===== src/rtl/pe_array_ctrl_if.sv =====
// Handshake/strobe bundle between the tile scheduler, the PE-array controller and the array.
// The master side is the scheduler/buffers; the slave side is pe_array_ctrl.
interface pe_array_ctrl_if #(
   parameter int COL_W = 8
);
   logic             start;
   logic [COL_W-1:0] cfg_cols;
   logic             cfg_psum;
   logic             busy;
   logic             done;
   logic             wht_valid;
   logic             wht_ready;
   logic             ifm_valid;
   logic             ifm_ready;
   logic             psum_valid;
   logic             psum_ready;
   logic             res_valid;
   logic             res_ready;
   logic             wht_i_valid;
   logic             wht_i_ready;
   logic             if_i_valid;
   logic             if_i_ready;
   logic             psum_i_valid;
   logic             psum_i_ready;
   logic             reg_sft_en;
   logic             psum_acc_start;
   logic             acc_rst;
   logic             mul_une;
   logic             add_une;
   logic             out_ready;

   modport master (
      output start, cfg_cols, cfg_psum, wht_valid, ifm_valid, psum_valid, res_ready,
      input  busy, done, wht_ready, ifm_ready, psum_ready, res_valid,
             wht_i_valid, wht_i_ready, if_i_valid, if_i_ready, psum_i_valid, psum_i_ready,
             reg_sft_en, psum_acc_start, acc_rst, mul_une, add_une, out_ready
   );

   modport slave (
      input  start, cfg_cols, cfg_psum, wht_valid, ifm_valid, psum_valid, res_ready,
      output busy, done, wht_ready, ifm_ready, psum_ready, res_valid,
             wht_i_valid, wht_i_ready, if_i_valid, if_i_ready, psum_i_valid, psum_i_ready,
             reg_sft_en, psum_acc_start, acc_rst, mul_une, add_une, out_ready
   );
endinterface


===== src/rtl/pe_array_ctrl.sv =====
// PE-array tile sequencer: weight load, per-column clear/ifm feed/psum/drain/result, done pulse.
// Optional PE_CTRL_UNIT_GATE_EN: gate multiplier/adder enables to the cycles that actually compute.
module pe_array_ctrl #(
   parameter int CHANNELS    = 4,
   parameter int KERNEL_SIZE = 3,
   parameter int PIPE_LAT    = 2,
   parameter int COL_W       = 8
) (
   input  logic         clk,
   input  logic         rst,
   pe_array_ctrl_if.slave bus
);
   localparam int NB   = CHANNELS * KERNEL_SIZE;
   localparam int BMAX = (NB > PIPE_LAT) ? NB : PIPE_LAT;
   localparam int BW   = $clog2(BMAX) + 1;
   localparam logic [BW-1:0] BEAT_LAST  = BW'(NB - 1);
   localparam logic [BW-1:0] PSUM_LAST  = BW'(KERNEL_SIZE - 1);
   localparam logic [BW-1:0] DRAIN_LAST = BW'(PIPE_LAT - 1);

   localparam logic [2:0] S_IDLE  = 3'd0;
   localparam logic [2:0] S_WLOAD = 3'd1;
   localparam logic [2:0] S_CLR   = 3'd2;
   localparam logic [2:0] S_FEED  = 3'd3;
   localparam logic [2:0] S_PSUM  = 3'd4;
   localparam logic [2:0] S_DRAIN = 3'd5;
   localparam logic [2:0] S_OUT   = 3'd6;
   localparam logic [2:0] S_FIN   = 3'd7;

   logic [2:0]       state;
   logic [BW-1:0]    beat_cnt;
   logic [COL_W-1:0] col_cnt;
   logic [COL_W-1:0] cols_q;
   logic             psum_q;
   logic             wht_acc, ifm_acc, psum_acc, res_acc;

   // Readies come from state only, so accepts never form a valid->ready loop.
   assign wht_acc  = (state == S_WLOAD) & bus.wht_valid;
   assign ifm_acc  = (state == S_FEED)  & bus.ifm_valid;
   assign psum_acc = (state == S_PSUM)  & bus.psum_valid;
   assign res_acc  = (state == S_OUT)   & bus.res_ready;

   always_ff @(posedge clk or posedge rst) begin
      if (rst) begin
         state    <= S_IDLE;
         beat_cnt <= '0;
         col_cnt  <= '0;
         cols_q   <= '0;
         psum_q   <= 1'b0;
      end else begin
         case (state)
            S_IDLE: if (bus.start) begin
               cols_q   <= (bus.cfg_cols == '0) ? COL_W'(1) : bus.cfg_cols;
               psum_q   <= bus.cfg_psum;
               col_cnt  <= '0;
               beat_cnt <= '0;
               state    <= S_WLOAD;
            end
            S_WLOAD: if (wht_acc) begin
               if (beat_cnt == BEAT_LAST) begin
                  beat_cnt <= '0;
                  state    <= S_CLR;
               end else beat_cnt <= beat_cnt + BW'(1);
            end
            S_CLR: begin
               beat_cnt <= '0;
               state    <= S_FEED;
            end
            S_FEED: if (ifm_acc) begin
               if (beat_cnt == BEAT_LAST) begin
                  beat_cnt <= '0;
                  state    <= psum_q ? S_PSUM : S_DRAIN;
               end else beat_cnt <= beat_cnt + BW'(1);
            end
            S_PSUM: if (psum_acc) begin
               if (beat_cnt == PSUM_LAST) begin
                  beat_cnt <= '0;
                  state    <= S_DRAIN;
               end else beat_cnt <= beat_cnt + BW'(1);
            end
            S_DRAIN: begin
               if (beat_cnt == DRAIN_LAST) begin
                  beat_cnt <= '0;
                  state    <= S_OUT;
               end else beat_cnt <= beat_cnt + BW'(1);
            end
            // Next column reuses the loaded weights: back to CLR, not WLOAD.
            S_OUT: if (res_acc) begin
               if (col_cnt == cols_q - COL_W'(1)) state <= S_FIN;
               else begin
                  col_cnt <= col_cnt + COL_W'(1);
                  state   <= S_CLR;
               end
            end
            S_FIN:   state <= S_IDLE;
            default: state <= S_IDLE;
         endcase
      end
   end

   assign bus.busy           = (state != S_IDLE);
   assign bus.done           = (state == S_FIN);
   assign bus.wht_ready      = (state == S_WLOAD);
   assign bus.ifm_ready      = (state == S_FEED);
   assign bus.psum_ready     = (state == S_PSUM);
   assign bus.res_valid      = (state == S_OUT);
   assign bus.wht_i_valid    = wht_acc;
   assign bus.wht_i_ready    = bus.wht_ready;
   assign bus.if_i_valid     = ifm_acc;
   assign bus.if_i_ready     = bus.ifm_ready;
   assign bus.psum_i_valid   = psum_acc;
   assign bus.psum_i_ready   = bus.psum_ready;
   assign bus.reg_sft_en     = ifm_acc;
   assign bus.psum_acc_start = ifm_acc & (beat_cnt == '0);
   assign bus.acc_rst        = (state == S_CLR);
   assign bus.out_ready      = res_acc;

`ifdef PE_CTRL_UNIT_GATE_EN
   assign bus.mul_une = ifm_acc | psum_acc | (state == S_DRAIN);
   assign bus.add_une = bus.mul_une | bus.acc_rst;
`else
   assign bus.mul_une = bus.busy;
   assign bus.add_une = bus.busy;
`endif
endmodule

===== src/flat_wrapper.sv =====
// flat-port wrapper written by rule: the top's interface ports become plain ports
module pe_array_ctrl_flat 
#(
   parameter int CHANNELS    = 4,
   parameter int KERNEL_SIZE = 3,
   parameter int PIPE_LAT    = 2,
   parameter int COL_W       = 8
)
  (clk, rst, bus_start, bus_cfg_cols, bus_cfg_psum, bus_wht_valid, bus_ifm_valid, bus_psum_valid, bus_res_ready, bus_busy, bus_done, bus_wht_ready, bus_ifm_ready, bus_psum_ready, bus_res_valid, bus_wht_i_valid, bus_wht_i_ready, bus_if_i_valid, bus_if_i_ready, bus_psum_i_valid, bus_psum_i_ready, bus_reg_sft_en, bus_psum_acc_start, bus_acc_rst, bus_mul_une, bus_add_une, bus_out_ready);
  pe_array_ctrl_if #(.COL_W(COL_W)) bus_i ();
  input  logic clk;
  input  logic rst;
  input wire logic [$bits(bus_i.start)-1:0] bus_start;
  input wire logic [$bits(bus_i.cfg_cols)-1:0] bus_cfg_cols;
  input wire logic [$bits(bus_i.cfg_psum)-1:0] bus_cfg_psum;
  input wire logic [$bits(bus_i.wht_valid)-1:0] bus_wht_valid;
  input wire logic [$bits(bus_i.ifm_valid)-1:0] bus_ifm_valid;
  input wire logic [$bits(bus_i.psum_valid)-1:0] bus_psum_valid;
  input wire logic [$bits(bus_i.res_ready)-1:0] bus_res_ready;
  output wire logic [$bits(bus_i.busy)-1:0] bus_busy;
  output wire logic [$bits(bus_i.done)-1:0] bus_done;
  output wire logic [$bits(bus_i.wht_ready)-1:0] bus_wht_ready;
  output wire logic [$bits(bus_i.ifm_ready)-1:0] bus_ifm_ready;
  output wire logic [$bits(bus_i.psum_ready)-1:0] bus_psum_ready;
  output wire logic [$bits(bus_i.res_valid)-1:0] bus_res_valid;
  output wire logic [$bits(bus_i.wht_i_valid)-1:0] bus_wht_i_valid;
  output wire logic [$bits(bus_i.wht_i_ready)-1:0] bus_wht_i_ready;
  output wire logic [$bits(bus_i.if_i_valid)-1:0] bus_if_i_valid;
  output wire logic [$bits(bus_i.if_i_ready)-1:0] bus_if_i_ready;
  output wire logic [$bits(bus_i.psum_i_valid)-1:0] bus_psum_i_valid;
  output wire logic [$bits(bus_i.psum_i_ready)-1:0] bus_psum_i_ready;
  output wire logic [$bits(bus_i.reg_sft_en)-1:0] bus_reg_sft_en;
  output wire logic [$bits(bus_i.psum_acc_start)-1:0] bus_psum_acc_start;
  output wire logic [$bits(bus_i.acc_rst)-1:0] bus_acc_rst;
  output wire logic [$bits(bus_i.mul_une)-1:0] bus_mul_une;
  output wire logic [$bits(bus_i.add_une)-1:0] bus_add_une;
  output wire logic [$bits(bus_i.out_ready)-1:0] bus_out_ready;
  assign bus_i.start = bus_start;
  assign bus_i.cfg_cols = bus_cfg_cols;
  assign bus_i.cfg_psum = bus_cfg_psum;
  assign bus_i.wht_valid = bus_wht_valid;
  assign bus_i.ifm_valid = bus_ifm_valid;
  assign bus_i.psum_valid = bus_psum_valid;
  assign bus_i.res_ready = bus_res_ready;
  assign bus_busy = bus_i.busy;
  assign bus_done = bus_i.done;
  assign bus_wht_ready = bus_i.wht_ready;
  assign bus_ifm_ready = bus_i.ifm_ready;
  assign bus_psum_ready = bus_i.psum_ready;
  assign bus_res_valid = bus_i.res_valid;
  assign bus_wht_i_valid = bus_i.wht_i_valid;
  assign bus_wht_i_ready = bus_i.wht_i_ready;
  assign bus_if_i_valid = bus_i.if_i_valid;
  assign bus_if_i_ready = bus_i.if_i_ready;
  assign bus_psum_i_valid = bus_i.psum_i_valid;
  assign bus_psum_i_ready = bus_i.psum_i_ready;
  assign bus_reg_sft_en = bus_i.reg_sft_en;
  assign bus_psum_acc_start = bus_i.psum_acc_start;
  assign bus_acc_rst = bus_i.acc_rst;
  assign bus_mul_une = bus_i.mul_une;
  assign bus_add_une = bus_i.add_une;
  assign bus_out_ready = bus_i.out_ready;
  pe_array_ctrl #(.CHANNELS(CHANNELS), .KERNEL_SIZE(KERNEL_SIZE), .PIPE_LAT(PIPE_LAT), .COL_W(COL_W)) u_core (.clk(clk), .rst(rst), .bus(bus_i));
endmodule

===== config.mk =====
export PLATFORM = asap7
export DESIGN_NAME = pe_array_ctrl_flat
export DESIGN_NICKNAME = d
export VERILOG_FILES = /design/src/rtl/pe_array_ctrl_if.sv /design/src/rtl/pe_array_ctrl.sv /design/src/flat_wrapper.sv
export SDC_FILE = /design/constraint.sdc
export NUM_CORES = 1
export LEC_CHECK = 0
export ABC_AREA = 1
export BUFFER_PORTS_ARGS = -buffer_cell BUFx2_ASAP7_75t_R
export CORE_MARGIN = 0.75
export CORE_UTILIZATION = 55
export CORNER = TC
export CTS_BUF_LIST = BUFx4_ASAP7_75t_R BUFx8_ASAP7_75t_R
export CTS_CLUSTER_SIZE = 24
export DETAILED_ROUTE_END_ITERATION = 12
export PLACE_DENSITY = 0.78
export SLEW_MARGIN = 20
export SYNTH_ARGS = -nofsm -noshare
export SYNTH_HDL_FRONTEND = slang
export SYNTH_SLANG_ARGS = --single-unit

===== constraint.sdc =====
# times in ps, capacitances in fF
create_clock -name clk -period 381 [get_ports clk]
set_input_delay 76.2 -clock clk [delete_from_list [all_inputs] [get_ports clk]]
set_output_delay 76.2 -clock clk [all_outputs]
set_load 2 [all_outputs]

# Yosys cells after proc, flatten, opt, wreduce, memory -nomap -nowiden
# Index checks and enable logic that the tools add are counted.
# word_totals
in_bits,16
wordCells,69
output_inout_bits,18
ff_bits,25
# op_classes
muxes,25
n_eq_ne,21
bitwise_logic,5
reduce_logical,10
add_sub_neg,3
# op_table
operator,n
2-to-1 mux 5 bit,7
2-to-1 mux 8 bit,4
2-to-1 mux 3 bit,10
case mux 5 bit (6 select lines),1
case mux 3 bit (8 select lines),1
case mux 8 bit (2 select lines),1
== test 3 bit (second input constant),4
!= test 2 x 1 -> 1 bit (second input constant),6
AND reduction 9 bit,1
adder 8 x 1 -> 8 bit (second input constant),1
== test 8 bit,1
zero test 8 bit,1
!= test 2 bit (second input constant),4
subtractor 8 x 1 -> 8 bit (second input constant),1
== test 3 x 2 -> 1 bit (second input constant),2
nonzero test 6 bit,1
adder 5 x 1 -> 5 bit (second input constant),1
AND 1 bit,5
== test 5 x 1 -> 1 bit (second input constant),1
== test 5 x 2 -> 1 bit (second input constant),1
== test 5 x 4 -> 1 bit (second input constant),1
zero test 5 bit,1
AND reduction 5 bit,1
AND reduction 4 bit,1
6 further kinds,6

# Depth between registers and ports, before layout
# logic_depth
ltp_word,5
ltp_mapped,11
ltp_nobuf,10

# Least setup slack after synthesis
# OpenSTA, ideal clock, no wires.
# synth_path
path_kind,reg-to-reg
startpoint,register u_core.cols_q[2]
endpoint,register u_core.col_cnt[2]
setup_ps,23.1
t_required_ps,357.9
slack_ps,59.9
path_buffers,0
arrival_time_ps,298.0
period_less_slack_ps,321.1
path_stages_with_launch,9
cell_sequence,DFFASRHQNx1 > NAND3x2 > NOR3x2 > XOR2x1 > XOR2x2 > NOR2x2 > AOI21x1 > NAND2x1 > NAND2x1
# synth_between
elab_chain_cells,4
# synth_lines
item,line,rtl
start: declaration,pe_array_ctrl.sv:32,logic [COL_W-1:0] cols_q;
start signal: assignment,pe_array_ctrl.sv:52,cols_q <= (bus.cfg_cols == '0) ? COL_W'(1) : bus.cfg_cols;
subtractor 8 x 1 -> 8 bit,pe_array_ctrl.sv:88,if (col_cnt == cols_q - COL_W'(1)) state <= S_FIN;
== test 8 bit,pe_array_ctrl.sv:88,
!= test 2 bit (no line),--,
AND reduction 4 bit (no line),--,
end signal: assignment,pe_array_ctrl.sv:90,col_cnt <= col_cnt + COL_W'(1);
end: declaration,pe_array_ctrl.sv:31,logic [COL_W-1:0] col_cnt;
# No other way between the ends.
# A chain may end at the register's enable or synchronous reset.

# Worst setup path in the final report
# layout_path
startpoint,register u_core.state[0]
endpoint,output bus_psum_acc_start
# layout_between
elab_chain_cells,3
# layout_lines
item,line,rtl
start: declaration,pe_array_ctrl.sv:29,logic [2:0] state;
start signal: assignment,pe_array_ctrl.sv:71,state <= psum_q ? S_PSUM : S_DRAIN;
== test 3 x 2 -> 1 bit,pe_array_ctrl.sv:38,assign ifm_acc = (state == S_FEED) & bus.ifm_valid;
AND 1 bit,pe_array_ctrl.sv:38,
AND 1 bit,pe_array_ctrl.sv:113,assign bus.psum_acc_start = ifm_acc & (beat_cnt == '0);
end: declaration,flat_wrapper.sv:33,output wire logic [$bits(bus_i.psum_acc_start)-1:0] bus_psum_acc_start;
# No other way between the ends.

==> qor.yml <==
clock_network:
  cts_resized: 0
  cts_sinks: 25
  cts_setup_buffers: 0
  clk_pin_slew_ps: 27
  cts_max_level: 1
  cts_buffer_depth: 2
  cts-root-buf: "BUFx4"
  cts_tree: "built"
  cts_buffers: 3
  holdBufCountCts: 0
  clock_latency_ps: 54
pwr:
  leakagePower_nw: 26.2
  vdd_drop_max_mv: 3.21
  total_power_mw: 0.512
  power-per-cell-area_nw_per_um2: 14100
timing:
  hold_viol: 0
  slew_violations: 0
  tightest_slew_ps: 223
  clock.fmax_ghz: 2.72
  fin_tns_setup_ps: 0
  relSlewSlack_pct: 30.2
  whs_ps: 40.4
  period_needed_ps: 368
  min_period_over_period_pct: 96.6
  rsz0062_at_grt: "false"
  setup_viol: 0
  clock_skew_ps: 3.41
  fin_ws_ps: 12.8
place:
  dp.cells: 361
  dpl_cell_area_sq_um: 36.0
  pre_cts_slack_ps: 41.1
  io_buffers: 33
  place_congestion: 0.572
  hpwl_um: 442
layout:
  syn_to_final_growth_pct: 15.2
  antennaDiodeCount: 0
  drive_gt1_share_pct: 26.4
  final_util_pct: 66.0
  num-fill-cells: 317
  final_cells: 365
  final_area_sq_um: 36.4
  final_nets: 328
global_route:
  grt_max_degree: 26
  grt_pass1_wl_um: 937
  grt_pass1_vias: 2134
  track_usage_pct: 9.12
  overflow: 0
min_path:
  min_path_type: "in2reg"
synthesis:
  synth.area.top_cells: "DFFASRHQNx1 (30%), NAND2x1 (11%), OAI21x1 (7.0%)"
  yosys-top-cells-count: "NAND2x1 (40), INVx1 (38), DFFASRHQNx1 (25)"
  synth_area_sq_um: 31.6
  ys_seq_area_share_pct: 30.0
  yosysMostFrequentCell: "NAND2x1"
  synth_cell_types: 29
  async_reset_ff_share_pct: 100
  synthCells: 255
  ys_seq_elements: 25
  synth_top_cell_area_share_pct: 30.0
  synthFlopType: "DFFASRHQNx1"
  avgSynthCellArea_sq_um: 0.124
  synth_largest_area_cell: "DFFASRHQNx1"
  synth_warnings: 1
detailed_routing:
  route.detailed.drc: 0
  m4_length_um: 51
  ant_nets: 0
  vias: 2266
  drt_iter0_drc: 13
  m3_length_um: 268
  wl_m2_um: 209
  wl_per_cell_um: 1.49
  drt-total-wl_um: 543
  drt_pass1_iterations: 3
  via_per_inst: 6.21
setup_path:
  regToRegSetupSlack_ps: 38
  crit_type: "reg2out"
  cp.arrival_ps: 292
  cp_data_required_time_ps: 305
  reg2regPathDepth: 8
  path_max_fanout: 8
  critPathMaxStageDelay_ps: 98
  r2r-end: "u_core.col_cnt[3]"
  worstPathCellList: "INVx3, NAND2x2, NOR2x2, AND2x2, AND3x1, BUFx2"
  reg2reg_from: "u_core.cols_q[2]"
  worstSetupPathDepth: 6
  worst_setup_path_start_kind: "register"
  worstSetupStartpoint: "u_core.state[0]"
  crit_path_end_kind: "output pin"
  slowest_stage: "DFFASRHQNx1"
  crit_family: "flip-flops"
  critical_path.endpoint: "bus_psum_acc_start"
  critPathBufInv: 2
floorplan:
  start_util_pct: 57.3
  die_area_sq_um: 82.4
  rows: 27
  die_w_um: 9.08
  io_pins: 34
  core-area_sq_um: 55.1
  die_y_um: 9.08
outcome:
  outcome: "completed"
run:
  drv_cap: 0
-- report_power, final --
group | total (mW) | switching [mW] | internal [mW] | leakage (nW)
Sequential | 0.130 | 0.0339 | 0.0963 | 4.01
Combinational | 0.340 | 0.197 | 0.143 | 21.7
Clock | 0.0423 | 0.0233 | 0.0190 | 0.477
Total | 0.512 | 0.254 | 0.258 | 26.2
-- layout make-up --
type / count / area (sq um) / share of cell area, %
clock buffers: 4 / 0.408 / 1.12
inverters: 41 / 1.87 / 5.13
multi-input cells: 176 / 18.9 / 52.1
flip-flops and latches: 25 / 9.48 / 26.1
well taps: 54 / 1.57 / 4.33
tie cells: 25 / 1.09 / 3.01
repair buffers: 40 / 3.02 / 8.30
-- registers in the layout, indices dropped and copies added, names as in the netlist --
name             cells
u_core.psum_q        1
u_core.col_cnt       8
u_core.state         3
u_core.cols_q        8
u_core.beat_cnt      5
-- worst min path at each step --
stage	startpoint	endpoint	slack, ps	depth (start not counted)
after floorplan	u_core.beat_cnt[4]	u_core.beat_cnt[4]	67	1
after CTS	bus_cfg_psum	u_core.psum_q	41	2
after detailed placement	u_core.beat_cnt[4]	u_core.beat_cnt[4]	72	1
after global placement	u_core.beat_cnt[4]	u_core.beat_cnt[4]	71	1
final	bus_cfg_psum	u_core.psum_q	40	2
after global routing	bus_cfg_psum	u_core.psum_q	40	2
-- routing by layer --
metal | GRT usage (%) | up-vias | part of all wire, %
M7 | 0 | - | 0
M6 | 0 | 0 | 0
M5 | 2.66 | 0 | 2.6
M4 | 2.43 | 18 | 9.4
M3 | 18.4 | 148 | 49
M2 | 20.9 | 1216 | 38
M1 | - | 884 | -
-- logic make-up (layout without fill, tap and decap cells) --
| group | Yosys count | count (layout) | synth area share [%] |
|---|---|---|---|
| buf+inv | 53 | 85 | 9.84 |
| simple gates | 118 | 118 | 38.8 |
| xor+xnor | 10 | 10 | 5.17 |
| other cells | 1 | 25 | 0.139 |
| compound gates | 48 | 48 | 16.0 |
| flops | 25 | 25 | 30.0 |
-- worst reg2reg max path: stages, from the launching register on --
cell and delay [ps]:
DFFASRHQNx1 81, NAND3x2 50, NOR3x2 27, XOR2x1 30, XOR2x2 44, NOR2x2 14
AOI21x1 45, NAND2x1 22, NAND2x1 14
-- cell usage in the layout, fill, tap and decap left out, types with 2 or more instances in the layout --
cell type    instances
XOR2x1               2
DFFASRHQNx1         25
NOR2x2               2
NAND3x2              2
OA21x2               8
OR5x1                2
TIEHIx1             25
NOR3x2               2
AND3x1              18
BUFx3                7
BUFx2               33
AOI21x1              4
INVx1               38
NAND3x1              7
INVx3                2
NAND2x2              4
OAI21x1             19
BUFx4                4
AND2x2               8
OR3x1                8
NOR3x1               2
AO21x1              16
NOR2x1              22
NAND2x1             40
XOR2x2               8
Power figures use the tool's default switching activity.
